### src/rtl/uart_tx_arbiter.sv
// uart_tx_arbiter: CPU byte FIFO in front of a shared UART transmitter,
// arbitrated round-robin against a secondary debug byte requester.
//
// Arbiter states
//   state   | meaning
//   --------+-----------------------------------------------------------
//   ST_IDLE | no byte offered to the emitter; pick a source, load tx_data
//   ST_SEND | tx_valid high, tx_data frozen until the emitter takes it
module uart_tx_arbiter #(
    parameter int DEPTH = 16
) (
    input  logic                       clk,
    input  logic                       reset,
    input  logic                       cpu_wr_valid,
    input  logic [7:0]                 cpu_wr_data,
    output logic                       cpu_busy,
    output logic [$clog2(DEPTH):0]     cpu_level,
    output logic [7:0]                 ovf_count,
    input  logic                       dbg_valid,
    input  logic [7:0]                 dbg_data,
    output logic                       dbg_ready,
    output logic                       tx_valid,
    output logic [7:0]                 tx_data,
    input  logic                       tx_ready
);

    localparam int AW = $clog2(DEPTH);
    localparam int LW = AW + 1;

    localparam logic SRC_CPU = 1'b0;
    localparam logic SRC_DBG = 1'b1;

    typedef enum logic {
        ST_IDLE = 1'b0,
        ST_SEND = 1'b1
    } state_t;

    state_t          state;
    state_t          state_nxt;
    logic            last_grant;
    logic            cur_src;
    logic [AW-1:0]   rd_ptr;
    logic [AW-1:0]   wr_ptr;
    logic [LW-1:0]   level;
    logic [7:0]      ovf_cnt;
    logic [7:0]      tx_data_r;
    logic [7:0]      mem [DEPTH];

    logic            fifo_full;
    logic            fifo_nonempty;
    logic            grant_cpu;
    logic            grant_dbg;
    logic            xfer_done;
    logic            pop;
    logic            push;
    logic            drop;

    assign fifo_full     = (level == LW'(DEPTH));
    assign fifo_nonempty = (level != '0);

    // A pop frees a slot at the same edge, so a write into a full FIFO
    // is still accepted when IDLE is draining the head.
    assign pop  = grant_cpu;
    assign push = cpu_wr_valid && (!fifo_full || pop);
    assign drop = cpu_wr_valid && !push;

    assign cpu_busy  = fifo_full;
    assign cpu_level = level;
    assign ovf_count = ovf_cnt;
    assign tx_data   = tx_data_r;
    assign dbg_ready = grant_dbg;

    // Arbiter next-state, grant decode and emitter handshake.
    always_comb begin
        state_nxt = state;
        grant_cpu = 1'b0;
        grant_dbg = 1'b0;
        tx_valid  = 1'b0;
        xfer_done = 1'b0;
        case (state)
            ST_IDLE: begin
                if (fifo_nonempty && dbg_valid) begin
                    // Tie: the source that did not win the last transfer goes.
                    if (last_grant == SRC_DBG) begin
                        grant_cpu = 1'b1;
                    end else begin
                        grant_dbg = 1'b1;
                    end
                end else if (fifo_nonempty) begin
                    grant_cpu = 1'b1;
                end else if (dbg_valid) begin
                    grant_dbg = 1'b1;
                end
                if (grant_cpu || grant_dbg) begin
                    state_nxt = ST_SEND;
                end
            end
            ST_SEND: begin
                tx_valid = 1'b1;
                if (tx_ready) begin
                    xfer_done = 1'b1;
                    state_nxt = ST_IDLE;
                end
            end
            default: begin
                state_nxt = ST_IDLE;
            end
        endcase
    end

    // Arbiter state register.
    always_ff @(posedge clk or posedge reset) begin
        if (reset) begin
            state <= ST_IDLE;
        end else begin
            state <= state_nxt;
        end
    end

    // Outgoing byte and its source are captured only on the grant edge.
    always_ff @(posedge clk or posedge reset) begin
        if (reset) begin
            tx_data_r <= 8'h00;
            cur_src   <= SRC_DBG;
        end else if (grant_cpu) begin
            tx_data_r <= mem[rd_ptr];
            cur_src   <= SRC_CPU;
        end else if (grant_dbg) begin
            tx_data_r <= dbg_data;
            cur_src   <= SRC_DBG;
        end
    end

    // Round-robin memory; starts at debug so the CPU wins the first tie.
    always_ff @(posedge clk or posedge reset) begin
        if (reset) begin
            last_grant <= SRC_DBG;
        end else if (xfer_done) begin
            last_grant <= cur_src;
        end
    end

    // FIFO storage; contents are don't-care until written, so no reset.
    always_ff @(posedge clk) begin
        if (push) begin
            mem[wr_ptr] <= cpu_wr_data;
        end
    end

    // FIFO pointers wrap naturally at the power-of-two depth.
    always_ff @(posedge clk or posedge reset) begin
        if (reset) begin
            wr_ptr <= '0;
            rd_ptr <= '0;
        end else begin
            if (push) begin
                wr_ptr <= wr_ptr + AW'(1);
            end
            if (pop) begin
                rd_ptr <= rd_ptr + AW'(1);
            end
        end
    end

    // Occupancy counter; push and pop together leave it unchanged.
    always_ff @(posedge clk or posedge reset) begin
        if (reset) begin
            level <= '0;
        end else if (push && !pop) begin
            level <= level + LW'(1);
        end else if (pop && !push) begin
            level <= level - LW'(1);
        end
    end

    // Dropped-byte counter, saturating.
    always_ff @(posedge clk or posedge reset) begin
        if (reset) begin
            ovf_cnt <= 8'h00;
        end else if (drop && (ovf_cnt != 8'hFF)) begin
            ovf_cnt <= ovf_cnt + 8'h01;
        end
    end

endmodule
### config.mk
export PLATFORM = asap7
export DESIGN_NAME = uart_tx_arbiter
export DESIGN_NICKNAME = d
export VERILOG_FILES = /design/src/rtl/uart_tx_arbiter.sv
export SDC_FILE = /design/constraint.sdc
export NUM_CORES = 1
export LEC_CHECK = 0
export ABC_AREA = 1
export BUFFER_PORTS_ARGS = -buffer_cell BUFx2_ASAP7_75t_R
export CORE_MARGIN = 1
export CORE_UTILIZATION = 55
export CORNER = TC
export CTS_CLUSTER_DIAMETER = 5
export DETAILED_ROUTE_END_ITERATION = 8
export GPL_TIMING_DRIVEN = 0
export PLACE_DENSITY = 0.8
export SLEW_MARGIN = 5
export SYNTH_ARGS = -nofsm -noshare
export SYNTH_HDL_FRONTEND = slang
export SYNTH_SLANG_ARGS = --single-unit
### constraint.sdc
# times in ps, capacitances in fF
create_clock -name clk -period 470 [get_ports clk]
set_input_delay 23.5 -clock clk [delete_from_list [all_inputs] [get_ports clk]]
set_output_delay 23.5 -clock clk [all_outputs]
set_load 3 [all_outputs]
==> results of run 1 <==
## what timing repair did
action / in CTS / in global routing
hold buffers: 33 / 5
resized for setup: 0 / 0
hold endpoints to repair: 67 / 20
## logic make-up (layout without fill, tap and decap cells)
family                   after synthesis  in the layout
AO/OA/AOI/OAI                        302            302
XOR/XNOR                              16             16
adder cells (fa/ha/maj)                1              1
buffers and inverters                270            378
flip-flops                           160            160
other                                  1             32
AND/OR/NAND/NOR                      354            354
## cell type report
class	count	area (um2)	share of cell area [%]
Tap cell	124	3.62	2.08
Multi-Input combinational cell	673	89.2	51.2
Sequential cell	160	49.5	28.4
Timing Repair Buffer	76	5.74	3.30
Buffer	91	9.77	5.61
Tie cell	32	1.40	0.803
Inverter	179	8.02	4.60
Clock inverter	5	0.685	0.393
Clock buffer	27	6.27	3.60
## metal layers
layer / global-route usage [%] / part of all wire, % / vias to the layer above
M3: 24.1 / 51 / 587
M7: 0 / 0 / -
M4: 2.77 / 11 / 51
M2: 27.5 / 38 / 5669
M1: - / - / 3730
M6: 0 / 0 / 0
M5: 1.79 / 1.3 / 0
## through the flow
| step | std cells | utilization [%] | power, W | hold slack [ps] |
|---|---|---|---|---|
| 6_report | 1367 | 62.0 | 0.00291 | 4.38 |
| 5_1_grt | 1367 | 62.0 | 0.00299 | 1.62 |
| 4_1_cts | 1360 | 61.7 | 0.00290 | 0.989 |
| 3_5_place_dp | 1295 | 58.4 | 0.00244 | 47.9 |
| 3_3_place_gp | 1295 | 58.4 | 0.00242 | 47.7 |
| 2_1_floorplan | 1135 | - | 0.00221 | 27.5 |
## report_power, final
part	switching [W]	total [W]	internal, W
registers	0.0000845	0.000805	0.000720
logic	0.00107	0.00164	0.000574
clock network	0.000169	0.000457	0.000288
## flip-flops by register name, indices dropped and copies added (netlist names)
signal	count
cpu_level	5
cur_src	1
last_grant	1
mem	128
ovf_count	8
rd_ptr	4
state	1
tx_data	8
wr_ptr	4
## worst min-delay path, delay by kind of cell
kind | cells | cell delay, ps
and+or+nand+nor | 2 | 35
buffers and inverters | 2 | 46
## cell usage in the layout (no fill, tap or decap), drive strengths merged, types with 6 or more instances in the layout
| cell | instances |
|---|---|
| NOR2 | 26 |
| AO21 | 66 |
| INV | 183 |
| OA21 | 31 |
| TIEHI | 32 |
| OAI21 | 166 |
| BUF | 194 |
| NAND3 | 132 |
| AND3 | 6 |
| DFFASRHQN | 32 |
| AOI22 | 10 |
| AND2 | 10 |
| AOI21 | 12 |
| DFFHQN | 128 |
| XOR2 | 15 |
| NAND2 | 169 |
## how the worst min path moves through the flow
stage | start | slack (ps) | end
floorplan | dbg_data[0] | 27 | tx_data[0]
global placement | dbg_data[0] | 48 | tx_data[0]
detailed placement | dbg_data[4] | 48 | tx_data[4]
CTS | cpu_wr_data[7] | 1 | mem[0][7]
global route | cpu_wr_data[1] | 2 | mem[5][1]
finish | cpu_wr_data[1] | 4 | mem[5][1]
==> impl_results.md, run 1 <==
* Wire per inst at approximately 2.5 um
* Simple-gate portion of the synthesized area at between 30% and 40%
* Final Setup Violations at 0
* Post-synth top cells: 172 x INVx1, 166 x OAI21x1, 128 x DFFHQNx1, 120 x NAND2x2, 103 x NAND3x1
* CTS sink cnt at 160
* Critical path buffer and inverter count at 1
* Pleak at between 100 and 150 nW
* Clock transition at path regs at around 19 ps
* Drt first pass iters at 4
* Die area at between 300 and 400 um2
* Distinct cells, synth at 37
* Hold path depth at 4
* First-pass GRT wire length at 5.11 mm
* Crit path arrival time at between 500 and 600 ps
* Worst slew pin tran at 147 ps
* Maximum vdd drop at between 5 and 6 mV
* CTS tree: done
* Max Root-Sink Buffers at 2
* DR iter-0 viols at 175
* Crit path capture: mem[12][1]
* H-tree depth at 4
* Worst R2R Start: cpu_level[2]
* Crit path depth at 8
* Fin Setup TNS at 0 ps
* Hold Violations, Final at 0
* Status: complete, no violations
* CP endpoint kind: register
* Most instantiated library cell after synthesis: INVx1
* Period Utilization, post-route at 92.1%
* CP max stage cell: DFFASRHQNx1
* Crit Path Category: reg2reg
* Top_reg_cell synth: DFFHQNx1
* Worst-Skew Late Latency at around 86 ps
* CP startpoint: cpu_level[2]
* Fin. max-slew vios at 0
* Post-Synthesis Cells at 1104
* Die X-Extent at between 15 and 20 um
* CTS root buf: BUFx4
* Chip height at 18.9 um
* Layout Nets at 1252
* Pwr dens at roughly 17000 nW/um2
* Starting Density at between 50% and 60%
* Vias in the first global route at ~9100
* Synthesized area at roughly 160 um2
* DR WL M4 at 356 um
* CP Max Fanout at 10
* PnR worst setup slack at approximately 37 ps
* Core Box Area at 281 um2
* Max-cap viol count at 0
* Reg-to-reg endpoint: mem[12][1]
* Layout cell share with drive strength beyond 1 at between 30% and 40%
* GRT Resource Usage Total at between 10% and 20%
* Fmax at roughly 2.3 GHz
* Post-detail-place hpwl at roughly 2.4 mm
* Pin count of the biggest net entering global routing at 33
* Row count at a little over 60
* Synth warn at 1
* Leading area contributor after synthesis: DFFHQNx1
* Diodes inserted at 0
* Adder-Cell Fraction of Synth Area at less than 1%
* Vias per Instance at 7.34
* GRT overflow at 0
* Routed Antenna Nets at 0
* Max-Slew Margin vs Limit at 54.2%
* Required time worst endpoint at between 500 and 600 ps
* Placed instance area at approximately 160 um2
* Largest family of logic cells by synthesized area: simple AND/OR/NAND/NOR gates
* Compound-Gate Fraction of Synth Area at a little over a fifth
* Fin crit period at roughly 430 ps
* Clock Skew at a little over 6 ps
* DRC violations left at 0
* TritonCTS Buffers at 17
* Routed WL at roughly 3.4 mm
* Crit path cell chain: NAND2x2, NOR2x2, AOI211x1, NOR2x2, NOR3x2, BUFx4f, NAND3x1, NAND2x2
* Reg2Reg Depth at 8
* Worst Setup Start Kind: register
* Xor/xnor cell area share of the yosys netlist at 1.64%
* GP Congestion at 0.602
* P&R area growth vs syn at 11.3%
* Vias at 10000
* Delay-heaviest family, CP: simple AND/OR/NAND/NOR gates
* Synth top area cells: DFFHQNx1 24%, OAI21x1 12%, NAND2x2 11%
* Share of the synthesized area in the top cell type at 23.8%
* Post-synthesis register bit count at 160
* DRT M2 WL at roughly 1.3 mm
* M3 wire len at between 1.5 and 2 mm
* I/O pins at 45
* Filler cells at about 1300
* R2r setup slk at around 37 ps
* CP peak stage delay at between 80 and 90 ps
* Post-synthesis sequential area ratio at between 30% and 40%
* RSZ-0062 raised after global routing: no
* Type of the worst min-delay path: in2reg
* Number of port buffers at 36
* Syn avg cell area at about 0.14 um2
* Postcts setup bufs at 0
* Placement Setup Slack at between 30 and 40 ps
* Final instance area at 174 um2
* Post-synthesis async set-or-reset flop share at 20.0%
Note: power is estimated with default switching activity, not from simulation.
==> inputs of run 2 (changes only) <==
==> constraint.sdc (replaced) <==
# times in ps, capacitances in fF
create_clock -name clk -period 490 [get_ports clk]
set_input_delay 24.5 -clock clk [delete_from_list [all_inputs] [get_ports clk]]
set_output_delay 24.5 -clock clk [all_outputs]
set_load 3 [all_outputs]
==> run 2 against run 1 <==
Effect of this change:
- final cell count about the same
- first-iteration DRC count decreased by 4.0%
- critical path depth did not move
- register-to-register slack gained 21 ps
- utilization about the same
- global-route usage unchanged
- maximum frequency is 0.30% higher
- via count shrank 0.55%
- clock skew increased by 0.25 ps
- highest routed layer unchanged
==> impl_results.md, run 2 (synthesis gave the netlist of run 1 again) <==
* Max FFs per register at around 130
* Die area at between 300 and 400 um2
* Die X-Extent at 18.9 um
* Core Box Area at roughly 280 um2
* Wire per inst at 2.47 um
* Max-Slew Margin vs Limit at 54.3%
* Period Utilization, post-route at 88.1%
* RSZ-0062 raised after global routing: no
* Vias per Instance at 7.31
* GP Congestion at roughly 0.6
* Pleak at approximately 140 nW
* Most frequent cells in the layout: 172 x INVx1, 166 x OAI21x1, 134 x BUFx2, 128 x DFFHQNx1, 120 x NAND2x2
* Maximum vdd drop at between 5 and 6 mV
* Register bank with the most flops: mem
* Pin count of the biggest net entering global routing at 33
* Vias in the first global route at roughly 9100
* Fin crit period at roughly 430 ps
* Worst-Skew Late Latency at 87 ps
* Clock transition at path regs at approximately 18 ps
* Postcts setup bufs at 0
* Routed WL at roughly 3.4 mm
* Row count at 62
* Crit path cell chain: NAND2x2, NOR2x2, AOI211x1, NOR2x2, NOR3x2, BUFx4f, NAND3x1, NAND2x2
* Status: complete, no violations
* Post-Layout Cell Count at around 1400
* Type of the worst min-delay path: in2reg
* Final Setup Violations at 0
* CTS root buf: BUFx4
* Filler cells at about 1300
* Fmax at about 2.3 GHz
* Worst slew pin tran at around 150 ps
* Number of port buffers at 36
* GRT Resource Usage Total at a little under an eighth
* Max Root-Sink Buffers at 2
* Diodes inserted at 0
* Post-detail-place hpwl at 2.43 mm
* DR iter-0 viols at between 150 and 200
* Crit path depth at 8
* DRC violations left at 0
* Pwr Total at around 0.0028 W
* CTS tree: done
* PostCTS Resize Cnt at 0
* First-pass GRT wire length at a little over 5 mm
* Vias at between 9000 and 10000
* Max-cap viol count at 0
* Routed Antenna Nets at 0
* FF+latch area at slightly below 50 um2
* Commonest non-fill, non-tap cell in the layout: INVx1
* Clock Skew at 6.34 ps
* Reg2Reg Depth at 8
* GRT overflow at 0
* Drt first pass iters at 4
* CTS sink cnt at 160
* Final instance area at ~170 um2
* Final Core Density at 61.9%
* Delay-heaviest family, CP: simple AND/OR/NAND/NOR gates
* Crit Path Category: reg2reg
* Required time worst endpoint at around 560 ps
* Multi-input gate area at 89.2 um2
* CP endpoint kind: register
* Crit path arrival time at 502 ps
* Pwr dens at 16000 nW/um2
* TritonCTS Buffers at 17
* Chip height at 18.9 um
* H-tree depth at 4
* Hold Violations, Final at 0
* Fin Setup TNS at 0 ps
* Placed instance area at 164 um2
* Starting Density at 55.7%
* CP Max Fanout at 10
* Hold path depth at 4
* Hold Buf Count CTS at 33
* Worst Setup Start Kind: register
* Fin. max-slew vios at 0
* I/O pins at 45
* P&R area growth vs syn at 11.2%
* CP max stage cell: DFFASRHQNx1
* Layout Nets at 1251
* CP peak stage delay at 82 ps
* Critical path buffer and inverter count at 1
* Layout cell share with drive strength beyond 1 at approximately 34%
* Placed cell count at ~1300
-- run 2: final cells by class --
cell class / instances / area share (%)
tap: 124 / 2.08
tie: 32 / 0.804
timing repair buffer: 75 / 3.26
sequential: 160 / 28.4
buffer: 91 / 5.61
clock buffer: 27 / 3.60
clock inverter: 5 / 0.394
inverter: 179 / 4.61
multi-input combinational: 673 / 51.3
-- run 2: path summary, 6_finish.rpt --
kind | slack, ps | end | start
worst min-delay path | 4 | mem[0][7] | cpu_wr_data[7]
min in group asynchronous | 15 | tx_data[2] | reset
max in group asynchronous | 422 | wr_ptr[1] | reset
worst max-delay path | 58 | mem[12][5] | cpu_level[2]
worst min register to register | 55 | ovf_count[7] | ovf_count[7]
worst max register to register | 58 | mem[12][5] | cpu_level[2]
-- run 2: worst reg2reg max path: cells and delay by family, from the launching register on --
| kind | cells | stage delay [ps] |
|---|---|---|
| and+or+nand+nor | 6 | 211 |
| DFF | 1 | 82 |
| AOI/OAI and AO/OA | 1 | 72 |
| buffers and inverters | 1 | 51 |
-- run 2: per-stage QoR --
stage	hold WS [ps]	worst slack [ps]
global placement	48.7	66.0
CTS	1.99	58.2
floorplan	28.5	112
finish	3.76	58.2
detailed placement	48.9	58.1
global route	0.729	36.6
-- run 2: where the power goes --
| part | total, W | internal, W | switching (W) |
|---|---|---|---|
| Combinational | 0.00158 | 0.000550 | 0.00103 |
| Sequential | 0.000772 | 0.000691 | 0.0000811 |
| Clock | 0.000438 | 0.000276 | 0.000162 |
-- run 2: metal layers --
layer / share of wire (%) / up-vias / global-route usage [%] / wire (um)
M1: - / 3729 / - / -
M2: 38 / 5594 / 27.5 / 1260
M3: 50 / 608 / 24.1 / 1700
M4: 11 / 51 / 2.77 / 365
M5: 1.3 / 0 / 1.79 / 44
M6: 0 / 0 / 0 / 0
M7: 0 / - / 0 / 0
